$ cat src/rtl/update_the_stopwatch.sv
// ---------------------------------------------------------------------------
// update_the_stopwatch
//
// Four-digit decimal stopwatch (00.00 .. 99.99 s, 10 ms resolution) that
// drives a four-digit common-anode seven-segment display by time-multiplexed
// scanning and exports the raw BCD digits for debug.
//
// Parameters:
//   TICK_DIV      clock cycles per count step (10 ms at 100 MHz)
//   REFRESH_BITS  width of the free-running scan counter; top 2 bits pick
//                 the digit being displayed
//
// Ports:
//   clk_100_Mhz                in   system clock, rising-edge
//   reset                      in   synchronous, active-low clear
//   start                      in   level run enable (1 = count, 0 = pause)
//   third_hex_digit            out  tens of seconds (BCD)
//   second_hex_digit           out  seconds (BCD)
//   first_hex_digit            out  tenths (BCD)
//   zero_hex_digit             out  hundredths (BCD)
//   anode_bits                 out  digit enables, active-low, bit 3 = left
//   seven_segments_LED_output  out  {a..g}, active-low, bit 6 = a
//   LED_binary_coded_decimal   out  digit currently routed to the decoder
//   decimal_point              out  active-low, lit after the seconds digit
//
// Optional feature macro: STOPWATCH_BLANK_LEADING_ZERO_EN
//   When defined, the leftmost digit is dark while it holds 0.
// ---------------------------------------------------------------------------
module update_the_stopwatch #(
    parameter int TICK_DIV     = 1_000_000,
    parameter int REFRESH_BITS = 20
) (
    input  logic       clk_100_Mhz,
    input  logic       reset,
    input  logic       start,
    output logic [3:0] third_hex_digit,
    output logic [3:0] second_hex_digit,
    output logic [3:0] first_hex_digit,
    output logic [3:0] zero_hex_digit,
    output logic [3:0] anode_bits,
    output logic [6:0] seven_segments_LED_output,
    output logic [3:0] LED_binary_coded_decimal,
    output logic       decimal_point
);

    localparam int              PW        = (TICK_DIV > 1) ? $clog2(TICK_DIV) : 1;
    localparam logic [PW-1:0]   TICK_LAST = PW'(TICK_DIV - 1);

    logic [PW-1:0]           prescaler;
    logic [REFRESH_BITS-1:0] refresh_count;
    logic [1:0]              sel;
    logic                    step;
    logic                    carry_1;
    logic                    carry_2;
    logic                    carry_3;

    // A step needs start high on the same edge, so dropping start blocks a
    // step that would otherwise have fired.
    assign step    = start && (prescaler == TICK_LAST);
    assign carry_1 = step    && (zero_hex_digit   == 4'd9);
    assign carry_2 = carry_1 && (first_hex_digit  == 4'd9);
    assign carry_3 = carry_2 && (second_hex_digit == 4'd9);

    assign sel = refresh_count[REFRESH_BITS-1 -: 2];

    function automatic logic [3:0] bcd_next(input logic [3:0] d);
        return (d == 4'd9) ? 4'd0 : d + 4'd1;
    endfunction

    // Prescaler holds while paused so a pause keeps the partial step.
    // NOTE: sequential state uses non-blocking (<=) so every register samples
    // the pre-edge values of its neighbours, regardless of statement order.
    always_ff @(posedge clk_100_Mhz) begin
        if (!reset) begin
            prescaler <= '0;
        end else if (start) begin
            prescaler <= step ? '0 : prescaler + 1'b1;
        end
    end

    // BCD cascade; the carry out of the tens-of-seconds digit is dropped, so
    // 99.99 wraps to 00.00 and keeps running. Reset wins over a step.
    always_ff @(posedge clk_100_Mhz) begin
        if (!reset) begin
            zero_hex_digit   <= 4'd0;
            first_hex_digit  <= 4'd0;
            second_hex_digit <= 4'd0;
            third_hex_digit  <= 4'd0;
        end else begin
            if (step)    zero_hex_digit   <= bcd_next(zero_hex_digit);
            if (carry_1) first_hex_digit  <= bcd_next(first_hex_digit);
            if (carry_2) second_hex_digit <= bcd_next(second_hex_digit);
            if (carry_3) third_hex_digit  <= bcd_next(third_hex_digit);
        end
    end

    // Free-running scan counter, independent of start.
    always_ff @(posedge clk_100_Mhz) begin
        if (!reset) begin
            refresh_count <= '0;
        end else begin
            refresh_count <= refresh_count + 1'b1;
        end
    end

    // Digit select / anode drive.
    // NOTE: every output of an always_comb gets a default first, so no path
    // through the case leaves a value unassigned and no latch is inferred.
    always_comb begin
        anode_bits               = 4'b1111;
        LED_binary_coded_decimal = third_hex_digit;
        decimal_point            = 1'b1;
        case (sel)
            2'd0: begin
                anode_bits               = 4'b0111;
                LED_binary_coded_decimal = third_hex_digit;
`ifdef STOPWATCH_BLANK_LEADING_ZERO_EN
                if (third_hex_digit == 4'd0) anode_bits = 4'b1111;
`endif
            end
            2'd1: begin
                anode_bits               = 4'b1011;
                LED_binary_coded_decimal = second_hex_digit;
                decimal_point            = 1'b0;
            end
            2'd2: begin
                anode_bits               = 4'b1101;
                LED_binary_coded_decimal = first_hex_digit;
            end
            default: begin
                anode_bits               = 4'b1110;
                LED_binary_coded_decimal = zero_hex_digit;
            end
        endcase
    end

    // Active-low segment decode, {a,b,c,d,e,f,g}.
    always_comb begin
        seven_segments_LED_output = 7'b1111111;
        case (LED_binary_coded_decimal)
            4'd0:    seven_segments_LED_output = 7'b0000001;
            4'd1:    seven_segments_LED_output = 7'b1001111;
            4'd2:    seven_segments_LED_output = 7'b0010010;
            4'd3:    seven_segments_LED_output = 7'b0000110;
            4'd4:    seven_segments_LED_output = 7'b1001100;
            4'd5:    seven_segments_LED_output = 7'b0100100;
            4'd6:    seven_segments_LED_output = 7'b0100000;
            4'd7:    seven_segments_LED_output = 7'b0001111;
            4'd8:    seven_segments_LED_output = 7'b0000000;
            4'd9:    seven_segments_LED_output = 7'b0000100;
            default: seven_segments_LED_output = 7'b1111111;
        endcase
    end

endmodule

$ cat config.mk
export PLATFORM = asap7
export DESIGN_NAME = update_the_stopwatch
export DESIGN_NICKNAME = d
export VERILOG_FILES = /design/src/rtl/update_the_stopwatch.sv
export SDC_FILE = /design/constraint.sdc
export NUM_CORES = 1
export LEC_CHECK = 0
export BUFFER_PORTS_ARGS = -buffer_cell BUFx2_ASAP7_75t_R
export CAP_MARGIN = 30
export CORE_AREA = 0.8 0.8 13.6 13.8
export CORNER = TC
export DETAILED_ROUTE_END_ITERATION = 10
export DIE_AREA = 0 0 14.4 14.6
export PLACE_DENSITY = 0.58
export RECOVER_POWER = 25
export SYNTH_ARGS = -nofsm -noshare
export SYNTH_HDL_FRONTEND = slang
export SYNTH_SLANG_ARGS = --single-unit
$ cat constraint.sdc
# times in ps, capacitances in fF
create_clock -name clk_100_Mhz -period 405 [get_ports clk_100_Mhz]
set_input_delay 40.5 -clock clk_100_Mhz [delete_from_list [all_inputs] [get_ports clk_100_Mhz]]
set_output_delay 40.5 -clock clk_100_Mhz [all_outputs]
set_load 2 [all_outputs]
---- Word-level counts from Yosys, hierarchy flattened ----
Memory sizes are Yosys's and may differ from the RTL's.
Cells that the tools add are included.
word-level totals
  register bits ........................... 56
  bits in read-only memories .............. 112
  input bits .............................. 3
  output and inout bits ................... 32
  word-level logic and storage cells ...... 33
  memories kept ........................... 1
memories
  memory            depth  width  read ports  clocked after Yosys merged registers in  write ports  RTL line  source
  (name not given)  16     7      1           0                                        0            140       case (LED_binary_coded_decimal)
operators by class
  add/subtract/negate cells ............... 6
  eq/ne operators ......................... 7
  multiplexer cells ....................... 8
  reduce and logical (&&, ||, !) cells .... 5
operators with widths
  cell                                                 count
  adder 20 x 1 -> 20 bit, second input constant        2
  case mux 4 bit (3 select lines)                      2
  equality test 20 bit, second input constant          1
  2-to-1 mux 20 bit                                    1
  adder 4 x 1 -> 4 bit, second input constant          4
  equality test 4 bit, second input constant           4
  2-to-1 mux 4 bit                                     4
  logical AND 1 bit                                    4
  equality test 2 x 1 -> 1 bit, second input constant  1
  equality test 2 bit, second input constant           1
  zero test 2 bit                                      1
  2-to-1 mux 1 bit                                     1

---- Depth between registers and ports, before layout ----
Gate-level depths: netlist of run 1.
  depth after elaboration ................. 5
  gate-level depth with buffers ........... 7
  gate-level depth less buffers ........... 6

---- Worst setup path before layout of run 1 ----
OpenSTA, ideal clock, no wires.
  path kind ............................... reg-to-reg
  start point ............................. reg refresh_count[0]
  end point ............................... reg refresh_count[16]
  library setup time ...................... 14.9 ps
  arrival ................................. 295.7 ps
  data required time ...................... 390.1 ps
  slack ................................... 94.4 ps
  cell stages (with the launch flop) ...... 6
  buffers on the path ..................... 0
  period minus slack after synthesis ...... 310.6 ps
  cells stage by stage .................... DFFHQNx1 -> OR4x1 -> OR5x1 -> OR5x1 -> XOR2x2 -> AND2x4
between the ends
  cells in the longest elaborated chain, start to end .. 1
ends and longest elaborated chain
  what                    RTL line  source
  from (decl)             50        logic [REFRESH_BITS-1:0] refresh_count;
  from (signal assigned)  102       refresh_count <= refresh_count + 1'b1;
  adder 20 x 1 -> 20 bit  102
No other way between the ends.
A chain may end at the register's enable or synchronous reset.

---- Worst setup path after layout of run 1 ----
  start point ............................. reg zero_hex_digit[3]
  end point ............................... out seven_segments_LED_output[1]
between the ends
  cells in the longest elaborated chain, start to end .. 2
ends and longest elaborated chain
  what                             RTL line  source
  from (decl)                      39        output logic [3:0] zero_hex_digit,
  from (signal assigned)           90        if (step) zero_hex_digit <= bcd_next(zero_hex_digit);
  case mux 4 bit (3 select lines)  113       case (sel)
  memory (16 x 7 bit)              -
  to (decl)                        41        output logic [6:0] seven_segments_LED_output,
No other way between the ends.

==> Implementation_results.wiki, run 1 <==
{| class="wikitable"
! Metric !! Value
|-
| Least-Margin Pin Slew || 143 ps
|-
| Leading register cell type out of synthesis || DFFHQNx1
|-
| Length of the first detailed-routing pass in iterations || 4
|-
| Number of top-level design ports || 35
|-
| Leading cell type in the layout, fill and taps excluded || DFFHQNx1
|-
| CTS tree || done
|-
| CP bufs+invs || 3
|-
| Number of synthesized register bits || 56
|-
| Setup repair after global routing missed its margin || no
|-
| Type of the worst setup path || flip-flop to primary output
|-
| Overall power consumption || 259 uW
|-
| Static Leakage || 51.2 nW
|-
| Final count of hold timing violations || 0
|-
| Ratio of cells with drive above 1 in the final layout || 35.6%
|-
| VDD IR max || 1.49 mV
|-
| Post-Syn Area || 48.1 sq um
|-
| Cell Rows || 48
|-
| Number of nets in the synthesized netlist || 381
|-
| Drt wl/cell || 1.85 um
|-
| Worst-path cell chain || INVx1, OA211x2, NOR2x1, INVx2, AND2x2, AO221x1, BUFx2
|-
| Number of buffers created by CTS || 5
|-
| Pin count of the biggest net entering global routing || 40
|-
| Via Count || 3474
|-
| Setup TNS || 0 ps
|-
| Delay contributed by the slowest stage of the critical path || 69 ps
|-
| Count of buffers inserted at the top-level ports || 34
|-
| Filler Cell Count || 771
|-
| Layout-stage area growth over the synthesis result || 10.5%
|-
| Data required time of the worst path || 365 ps
|-
| Worst Path Arrival || 348 ps
|-
| Slew Limit Fails || 0
|-
| Share of the cycle needed by the critical path after routing || 96.0%
|-
| Number of cells after detailed placement || 490
|-
| Standard cell core area || 165 sq um
|-
| Ant. Diodes || 0
|-
| Setup slack after layout || 16.3 ps
|-
| Top Family by Delay on Critical Path || buffers and inverters
|-
| Clock transition at the registers of the reported paths || 33 ps
|-
| Run status || complete, no violations
|-
| Initial cell density of the core || 29.1%
|-
| Final-stage net count || 406
|-
| Ratio of total power to cell area || 4880 nW/um^2
|-
| Clock Root Buffer || BUFx4
|-
| Max Freq || 2570 MHz
|-
| Via count of the first global-routing pass || 3155
|-
| Setup-failing EPs final || 0
|-
| Number of remaining DRC errors || 0
|-
| Worst clock skew || 4.77 ps
|-
| Starting DRC count in detailed routing || 122
|-
| Final HPWL DP || 679 um
|-
| Async SR Flop Fraction || 0%
|-
| Proportion of synthesized chip area in sequential cells || 34.0%
|-
| Final weighted congestion of routability-driven global placement || 0.552
|-
| Nature of the critical path endpoint || primary output
|-
| Global-route usage over all layers || 5.33%
|-
| Syn_area_per_cell || 0.127 sq um
|-
| Cell with the biggest individual delay on the critical path || DFFHQNx1
|-
| Detailed-route wire length || 926 um
|-
| Final critical-path required period || 389 ps
|-
| Wire length of the first global-routing pass || 1480 um
|-
| Latest clock arrival within the worst-skew pair || 62 ps
|-
| Worst setup slack before clock tree synthesis || 41.7 ps
|-
| Sinks on the clock net || 56
|-
| Post-Synthesis Cells || 378
|-
| CTS H-tree lvls || 2
|-
| Non-Filler Instances || 500
|-
| Highest-count cells in the layout ignoring fill and taps || DFFHQNx1, AND3x1, BUFx2
|-
| Final ANT Viol Nets || 0
|-
| Die Outline Area || 210 sq um
|-
| Via density per instance || 6.95
|-
| Horizontal die dimension || 14.4 um
|-
| Number of buffers between clock root and the deepest sink || 2
|-
| Count of yosys warnings during synthesis || 1
|-
| Maximum fanout count along the critical path || 7
|-
| Number of library cell types mapped by synthesis || 39
|-
| DIE HEIGHT || 14.6 um
|-
| Global route overflow || 0
|-
| Worst setup SP type || flip-flop
|-
| Class of the tightest hold or removal check || input pin to flip-flop
|-
| Max-cap viol count || 0
|-
| Max-slew headroom || 55.3%
|}
-- cells in the mapped netlist, types with 3 or more instances --
library cell / count / share of area, %
NAND2x1: 33 / 6.0
OA21x2: 9 / 1.9
AO21x1: 6 / 1.1
INVx2: 4 / 0.49
NOR2x1: 9 / 1.6
DFFHQNx1: 56 / 34
AO211x2: 5 / 2.4
AND5x1: 5 / 1.2
OR2x2: 17 / 3.1
OR3x1: 13 / 2.4
AND2x2: 27 / 4.9
OR5x1: 12 / 2.9
OAI21x1: 17 / 4.1
BUFx2: 16 / 2.4
INVx1: 27 / 2.5
AND3x1: 35 / 6.4
OA211x2: 11 / 2.7
AND4x1: 12 / 2.5
AND3x2: 3 / 0.64
XOR2x2: 7 / 2.3
OR4x1: 24 / 5.1
AOI211x1: 3 / 1.1
BUFx3: 3 / 0.55
-- cell type report --
cell class                 instances  area [sq um]  area share [%]
timing repair buffer              39          2.96            5.57
inverter                          31          1.43            2.69
clock buffer                       5         0.510           0.961
tap                               96          2.80            5.27
multi-input combinational        270          28.6            53.8
sequential                        56          16.3            30.8
clock inverter                     3         0.467           0.879
-- timing repair --
item | in CTS | in global routing
gates resized for setup | 2 | 0
pin swaps | 0 | 0
hold buffers | 0 | 0
endpoints found under the setup margin | 7 | 2
setup buffers | 0 | 2
-- flip-flops by register name, summed over array words and instances (netlist names) --
register / flops
prescaler: 20
refresh_count: 20
first_hex_digit: 4
second_hex_digit: 4
third_hex_digit: 4
zero_hex_digit: 4
-- layer usage --
layer  share of wire, %  wire length (um)  global-route usage (%)  vias up
M1                    -                 -                       -     1407
M2                   42               385                    12.1     1895
M3                   49               458                    10.7      151
M4                  7.0                65                    1.60       21
M5                  1.8                17                    1.37        0
M6                    0                 0                       0        0
M7                    0                 0                       0        -
-- report_power, final --
part	internal (mW)	switching, mW
sequential	0.164	0.00229
combinational	0.00376	0.00501
clock	0.0266	0.0574
-- logic make-up (layout without fill, tap and decap cells) --
kind of cell / after synthesis / count (layout) / share of synthesized area [%]
buf+inv: 52 / 78 / 6.52
compound gates: 61 / 61 / 16.8
xor+xnor: 11 / 11 / 3.73
flops: 56 / 56 / 34.0
simple gates: 198 / 198 / 39.0
-- metrics by stage --
stage / hold WS (ps) / utilization, % / cell area (sq um)
after CTS: 19.5 / 32.0 / 52.9
after global placement: 64.2 / 31.4 / 51.9
after global routing: 18.2 / 32.2 / 53.1
after detailed placement: 65.6 / 31.4 / 51.9
final: 19.0 / 32.2 / 53.1
after floorplan: 51.3 / - / 48.1
-- path summary, 6_finish.rpt --
kind	from	end	slack (ps)	cells past startpoint
setup / recovery	zero_hex_digit[3]	seven_segments_LED_output[1]	16	7
hold / removal	reset	second_hex_digit[2]	19	2
setup reg to reg	refresh_count[0]	refresh_count[16]	73	5
hold reg to reg	refresh_count[11]	refresh_count[11]	65	2
-- worst register-to-register path: cells and delay by family (launching register included) --
| family | cells | stage delay (ps) |
|---|---|---|
| flops | 1 | 73 |
| simple gates | 4 | 208 |
| xor+xnor | 1 | 40 |
No activity file was read; power rests on OpenSTA's default activity.
==> run 2: changes to the inputs <==
==> constraint.sdc (replaced) <==
# times in ps, capacitances in fF
create_clock -name clk_100_Mhz -period 405 [get_ports clk_100_Mhz]
set_input_delay 81 -clock clk_100_Mhz [delete_from_list [all_inputs] [get_ports clk_100_Mhz]]
set_output_delay 81 -clock clk_100_Mhz [all_outputs]
set_load 2 [all_outputs]
==> run 2 against run 1 <==
Hold slack improved by 44 ps. Sequential power barely moved. Register-to-register slack is essentially flat. Clock-buffer cell count stayed put. Setup slack got worse by 14 ps. Wire length shrank 4.2%. Non-clock buffer count increased by 2. Critical path depth stayed put. Sequential share of layout area decreased by 0.27 points. Critical endpoint is now seven_segments_LED_output[3].
==> Implementation_results.wiki, run 2 (synthesis gave the netlist of run 1 again) <==
{| class="wikitable"
! Metric !! Value
|-
| DIE HEIGHT || 14.6 um (unchanged)
|-
| Number of buffers between clock root and the deepest sink || 2 (unchanged)
|-
| Fraction of power consumed by combinational cells || 3.3% (was 3.4%)
|-
| Final critical-path required period || 403 ps (was 389 ps)
|-
| Largest registers in the final layout || prescaler: 20 flops, refresh_count: 20 flops (unchanged)
|-
| Number of top-level design ports || 35 (unchanged)
|-
| CTS tree || done (unchanged)
|-
| Horizontal die dimension || 14.4 um (unchanged)
|-
| Detailed-route wire length || 887 um (was 926 um)
|-
| Standard cell core area || 165 sq um (unchanged)
|-
| Least-Margin Pin Slew || 109 ps (was 143 ps)
|-
| Global-route usage over all layers || 5.15% (was 5.33%)
|-
| Reg2reg path depth || 5 (unchanged)
|-
| Drt wl/cell || 1.77 um (was 1.85 um)
|-
| Class of the tightest hold or removal check || input pin to flip-flop (unchanged)
|-
| Setup TNS || 0 ps (unchanged)
|-
| Layout-stage area growth over the synthesis result || 11.5% (was 10.5%)
|-
| Clock transition at the registers of the reported paths || 36 ps (was 33 ps)
|-
| Flop-to-flop setup slack || 74 ps (was 73 ps)
|-
| Worst setup SP type || flip-flop (unchanged)
|-
| Endpoint with the worst hold slack || prescaler[1] (was second_hex_digit[2])
|-
| Final HPWL DP || 656 um (was 679 um)
|-
| Setup-failing EPs final || 0 (unchanged)
|-
| Wire length of the first global-routing pass || 1450 um (was 1480 um)
|-
| VDD IR max || 1.85 mV (was 1.49 mV)
|-
| Via Count || 3512 (was 3474)
|-
| Core Util, Final || 32.5% (was 32.2%)
|-
| Worst clock skew || 5.94 ps (was 4.77 ps)
|-
| Leading cell type in the layout, fill and taps excluded || DFFHQNx1 (unchanged)
|-
| Nature of the critical path endpoint || primary output (unchanged)
|-
| Setup repair after global routing missed its margin || yes (was no)
|-
| Switching fraction of total power || 25.9% (was 25.0%)
|-
| Ratio of total power to cell area || 4940 nW/um^2 (was 4880 nW/um^2)
|-
| Maximum fanout count along the critical path || 12 (was 7)
|-
| Part of the total power dissipated in the clock network || 34.0% (was 32.4%)
|-
| Internal portion of total power || 196 uW (was 194 uW)
|-
| Data required time of the worst path || 324 ps (was 365 ps)
|-
| Ant. Diodes || 0 (unchanged)
|-
| Number of remaining DRC errors || 0 (unchanged)
|-
| Final-stage net count || 408 (was 406)
|-
| Highest-count cells in the layout ignoring fill and taps || DFFHQNx1, AND3x1, NAND2x1, BUFx2, AND2x2 (was DFFHQNx1, AND3x1, BUFx2)
|-
| Max Freq || 2480 MHz (was 2570 MHz)
|-
| Number of hold-repair buffers added at the cts stage || 0 (unchanged)
|-
| Ratio of cells with drive above 1 in the final layout || 37.2% (was 35.6%)
|-
| Endpoint of the worst-slack reg-to-reg timing path || refresh_count[16] (unchanged)
|-
| Slew Limit Fails || 0 (unchanged)
|-
| Number of stages on the worst hold path || 4 (was 2)
|-
| Number of buffers created by CTS || 5 (unchanged)
|-
| Switching power of the nets || 68.5 uW (was 64.7 uW)
|-
| Sinks on the clock net || 56 (unchanged)
|-
| Clock Root Buffer || BUFx4 (unchanged)
|-
| Critical path origin || refresh_count[18] (was zero_hex_digit[3])
|-
| Starting DRC count in detailed routing || 119 (was 122)
|-
| Run status || complete, no violations (unchanged)
|-
| Worst flop-to-flop path startpoint || refresh_count[0] (unchanged)
|-
| Static Leakage || 53.1 nW (was 51.2 nW)
|-
| Count of buffers inserted at the top-level ports || 34 (unchanged)
|-
| CTS H-tree lvls || 2 (unchanged)
|-
| Cell Rows || 48 (unchanged)
|-
| Max-cap viol count || 0 (unchanged)
|-
| Final ANT Viol Nets || 0 (unchanged)
|-
| Final count of hold timing violations || 0 (unchanged)
|-
| Initial cell density of the core || 29.1% (unchanged)
|-
| Share of the cycle needed by the critical path after routing || 99.5% (was 96.0%)
|-
| Final weighted congestion of routability-driven global placement || 0.578 (was 0.552)
|-
| Max-slew headroom || 65.9% (was 55.3%)
|-
| Via density per instance || 7.00 (was 6.95)
|-
| Overall power consumption || 265 uW (was 259 uW)
|-
| Worst Path Arrival || 322 ps (was 348 ps)
|-
| Die Outline Area || 210 sq um (unchanged)
|-
| Global route overflow || 0 (unchanged)
|-
| Length of the first detailed-routing pass in iterations || 4 (unchanged)
|-
| Type of the worst setup path || flip-flop to primary output (unchanged)
|-
| Relative contribution of sequential cells to total power || 62.7% (was 64.2%)
|-
| Latest clock arrival within the worst-skew pair || 63 ps (was 62 ps)
|-
| Pin count of the biggest net entering global routing || 33 (was 40)
|-
| Via count of the first global-routing pass || 3166 (was 3155)
|-
| Critical hold path startpoint || start (was reset)
|}
-- run 2: worst max path at each step --
stage	depth (start not counted)	endpoint	slack, ps
finish	7	seven_segments_LED_output[3]	2
global route	7	seven_segments_LED_output[3]	-10
CTS	6	seven_segments_LED_output[3]	0.07
detailed placement	8	seven_segments_LED_output[3]	31
global placement	8	seven_segments_LED_output[3]	39
floorplan	7	seven_segments_LED_output[3]	62
-- run 2: stage by stage --
step	instances	setup slack, ps	cell area, sq um	hold WS, ps
after floorplan	378	61.9	48.1	62.9
after global placement	491	38.5	52.0	65.3
after detailed placement	491	31.0	52.0	65.8
after CTS	501	0.0661	53.5	62.4
after global routing	502	-9.87	53.6	60.5
final	502	1.86	53.6	63.2
-- run 2: what timing repair did --
| action | 4_1_cts | 5_1_grt |
|---|---|---|
| pin swaps | 1 | 0 |
| gates cloned | 1 | 0 |
| setup endpoints to repair | 7 | 6 |
| setup buffers | 1 | 1 |
| resized for setup | 14 | 3 |
-- run 2: critical path, cell delays in order (launching register included) --
cell and delay, ps:
DFFHQNx1 63, BUFx6f 27, NAND2x1 10, OA211x2 41, OR2x6 36, OR2x2 29
AO32x1 29, BUFx2 23
-- run 2: layout make-up --
type	instances	area, sq um
Clock buffer	5	0.510
Clock inverter	3	0.379
Fill cell	762	112
Inverter	31	1.49
Multi-Input combinational cell	270	28.9
Sequential cell	56	16.4
Tap cell	96	2.80
Timing Repair Buffer	41	3.22
-- run 2: routing by layer --
metal  track usage [%]  up-vias  wire length, um
M7                   0        -                0
M3                10.7      188              436
M5                1.13        0               15
M2                11.6     1891              369
M1                   -     1409                -
M6                   0        0                0
M4                1.50       24               66
-- run 2: power by group through the flow --
stage,logic [mW],registers [mW],clock network [mW]
finish,0.00870,0.166,0.0901
detailed placement,0.00898,0.174,0
global route,0.00917,0.166,0.0971
floorplan,0.00919,0.173,0
global placement,0.00897,0.174,0
CTS,0.00903,0.166,0.0929
==> run 3: changes to the inputs <==
- BUFFER_PORTS_ARGS: -buffer_cell BUFx2_ASAP7_75t_R -> not set
- DONT_BUFFER_PORTS: not set -> 1
- PLACE_DENSITY: 0.58 -> 0.56
==> run 3 against run 2 <==
Fmax grew 1.3%. Setup slack gained 5.1 ps. Total power shrank 1.3%. Clock skew shrank 0.45 ps. Combinational power shrank 37%. Wire length grew 2.1%. Largest cell class unchanged. Largest power group unchanged. Highest routed layer unchanged.
==> Implementation_results.wiki, run 3 (synthesis gave the netlist of run 1 again) <==
{| class="wikitable"
! Metric !! Value
|-
| Number of top-level design ports || 35 (unchanged)
|-
| Part of the total power dissipated in the clock network || 34.3% (was 34.0%)
|-
| CTS H-tree lvls || 2 (unchanged)
|-
| DIE HEIGHT || 14.6 um (unchanged)
|-
| CTS tree || done (unchanged)
|-
| Fraction of power consumed by combinational cells || 2.1% (was 3.3%)
|-
| Global route overflow || 0 (unchanged)
|-
| Worst Path Arrival || 317 ps (was 322 ps)
|-
| Max Freq || 2510 MHz (was 2480 MHz)
|-
| Max-cap viol count || 0 (unchanged)
|-
| Final critical-path required period || 398 ps (was 403 ps)
|-
| Max-slew headroom || 77.0% (was 65.9%)
|-
| Die Outline Area || 210 sq um (unchanged)
|-
| Topmost layer with routed signal wires || M5 (unchanged)
|-
| Share of the cycle needed by the critical path after routing || 98.3% (was 99.5%)
|-
| Final ANT Viol Nets || 0 (unchanged)
|-
| Final design instance area without fill || 51.7 sq um (was 53.6 sq um)
|-
| Detailed-route wire length || 906 um (was 887 um)
|-
| Standard cell core area || 165 sq um (unchanged)
|-
| Sum of routed wire segments on M2 || 372 um (was 369 um)
|-
| Number of remaining DRC errors || 0 (unchanged)
|-
| Highest-count cells in the layout ignoring fill and taps || DFFHQNx1, AND3x1, NAND2x1 (was DFFHQNx1, AND3x1, NAND2x1, BUFx2, AND2x2)
|-
| Via Count || 3337 (was 3512)
|-
| Setup-failing EPs final || 0 (unchanged)
|-
| Global-route usage over all layers || 5.09% (was 5.15%)
|-
| Ratio of total power to cell area || 5050 nW/um^2 (was 4940 nW/um^2)
|-
| Sinks on the clock net || 56 (unchanged)
|-
| Length of the first detailed-routing pass in iterations || 3 (was 4)
|-
| Via density per instance || 7.03 (was 7.00)
|-
| Placed Area || 49.5 sq um (was 52.0 sq um)
|-
| Run status || complete, no violations (unchanged)
|-
| Final HPWL DP || 640 um (was 656 um)
|-
| Non-Filler Instances || 475 (was 502)
|-
| Core Util, Final || 31.3% (was 32.5%)
|-
| Final-stage net count || 381 (was 408)
|-
| Number of stages on the worst hold path || 1 (was 4)
|-
| Data required time of the worst path || 324 ps (about the same)
|-
| Class of the tightest hold or removal check || input pin to flip-flop (unchanged)
|-
| Slew Limit Fails || 0 (unchanged)
|-
| Ratio of cells with drive above 1 in the final layout || 32.5% (was 37.2%)
|-
| M4 routed WL || 77 um (was 66 um)
|-
| Cell with the biggest individual delay on the critical path || DFFHQNx1 (unchanged)
|-
| WL M3 || 444 um (was 436 um)
|-
| Initial cell density of the core || 29.1% (unchanged)
|-
| Overall power consumption || 261 uW (was 265 uW)
|-
| Via count of the first global-routing pass || 3009 (was 3166)
|-
| Worst-path cell chain || BUFx3, NAND2x1, OA211x2, OR2x6, OR2x2, AO32x1 (was BUFx6f, NAND2x1, OA211x2, OR2x6, OR2x2, AO32x1, BUFx2)
|-
| Largest registers in the final layout || prescaler: 20 flops, refresh_count: 20 flops (unchanged)
|-
| Delay contributed by the slowest stage of the critical path || 71 ps (was 63 ps)
|-
| Static Leakage || 50.0 nW (was 53.1 nW)
|-
| Least-Margin Pin Slew || 73.7 ps (was 109 ps)
|-
| Clock Root Buffer || BUFx4 (unchanged)
|-
| Number of buffers between clock root and the deepest sink || 2 (unchanged)
|-
| Horizontal die dimension || 14.4 um (unchanged)
|-
| Count of buffers inserted at the top-level ports || 0 (was 34)
|-
| Drt wl/cell || 1.91 um (was 1.77 um)
|-
| Worst setup slack before clock tree synthesis || 42.6 ps (was 31.0 ps)
|-
| Worst clock skew || 5.49 ps (was 5.94 ps)
|-
| Wire length of the first global-routing pass || 1430 um (was 1450 um)
|-
| Setup repair after global routing missed its margin || yes (unchanged)
|-
| Ant. Diodes || 0 (unchanged)
|-
| Number of hold-repair buffers added at the cts stage || 0 (unchanged)
|-
| Switching fraction of total power || 25.0% (was 25.9%)
|-
| Number of cells after detailed placement || 457 (was 491)
|-
| Reg2reg path depth || 5 (unchanged)
|-
| Number of buffers created by CTS || 5 (unchanged)
|-
| Nature of the critical path endpoint || primary output (unchanged)
|-
| Latest clock arrival within the worst-skew pair || 62 ps (was 63 ps)
|-
| Pin count of the biggest net entering global routing || 61 (was 33)
|-
| Worst-case hold slack || 23.5 ps (was 63.2 ps)
|-
| Relative contribution of sequential cells to total power || 63.6% (was 62.7%)
|-
| Leading cell type in the layout, fill and taps excluded || DFFHQNx1 (unchanged)
|-
| Final weighted congestion of routability-driven global placement || 0.551 (was 0.578)
|-
| Internal portion of total power || 196 uW (about the same)
|-
| Setup TNS || 0 ps (unchanged)
|-
| Starting DRC count in detailed routing || 81 (was 119)
|-
| Switching power of the nets || 65.4 uW (was 68.5 uW)
|-
| Type of the worst setup path || flip-flop to primary output (unchanged)
|-
| Clock transition at the registers of the reported paths || 35 ps (was 36 ps)
|-
| Cell Rows || 48 (unchanged)
|-
| Maximum fanout count along the critical path || 7 (was 12)
|-
| Layout-stage area growth over the synthesis result || 7.64% (was 11.5%)
|-
| VDD IR max || 1.43 mV (was 1.85 mV)
|-
| Worst setup SP type || flip-flop (unchanged)
|-
| Setup slack after layout || 7.00 ps (was 1.86 ps)
|-
| Final count of hold timing violations || 0 (unchanged)
|}
-- run 3: cell type report --
cell class	count	area, sq um
Sequential cell	56	16.4
Clock inverter	3	0.379
Inverter	31	1.50
Multi-Input combinational cell	271	28.9
Timing Repair Buffer	13	1.25
Clock buffer	5	0.510
Tap cell	96	2.80
Fill cell	757	113
-- run 3: layer usage --
layer  vias to the layer above  GRT usage (%)
M7                           -              0
M6                           0              0
M5                           0          0.791
M4                          23           2.14
M3                         146           10.1
M2                        1811           11.6
M1                        1357              -
-- run 3: power groups by stage --
| stage | clock network, mW | registers, mW | logic, mW |
|---|---|---|---|
| 2_1_floorplan | 0 | 0.173 | 0.00919 |
| 3_3_place_gp | 0 | 0.174 | 0.00540 |
| 3_5_place_dp | 0 | 0.174 | 0.00546 |
| 4_1_cts | 0.0918 | 0.166 | 0.00546 |
| 5_1_grt | 0.0958 | 0.166 | 0.00567 |
| 6_report | 0.0898 | 0.166 | 0.00545 |
-- run 3: worst max-delay path: cells and delay by family (launching register included) --
kind	cells	cell delay, ps
compound gates	2	78
flops	1	71
simple gates	3	72
buf+inv	1	33
-- run 3: path summary, 6_finish.rpt --
check,end,slack [ps],start
min reg2reg,refresh_count[11],64,refresh_count[11]
max,seven_segments_LED_output[3],7,refresh_count[18]
min,second_hex_digit[2],23,reset
max reg2reg,refresh_count[16],78,refresh_count[0]
-- run 3: what timing repair did --
item | 4_1_cts | 5_1_grt
gates resized for setup | 8 | 10
setup buffers | 0 | 7
setup endpoints to repair | 7 | 4
gates cloned | 0 | 3
pin swaps | 0 | 4
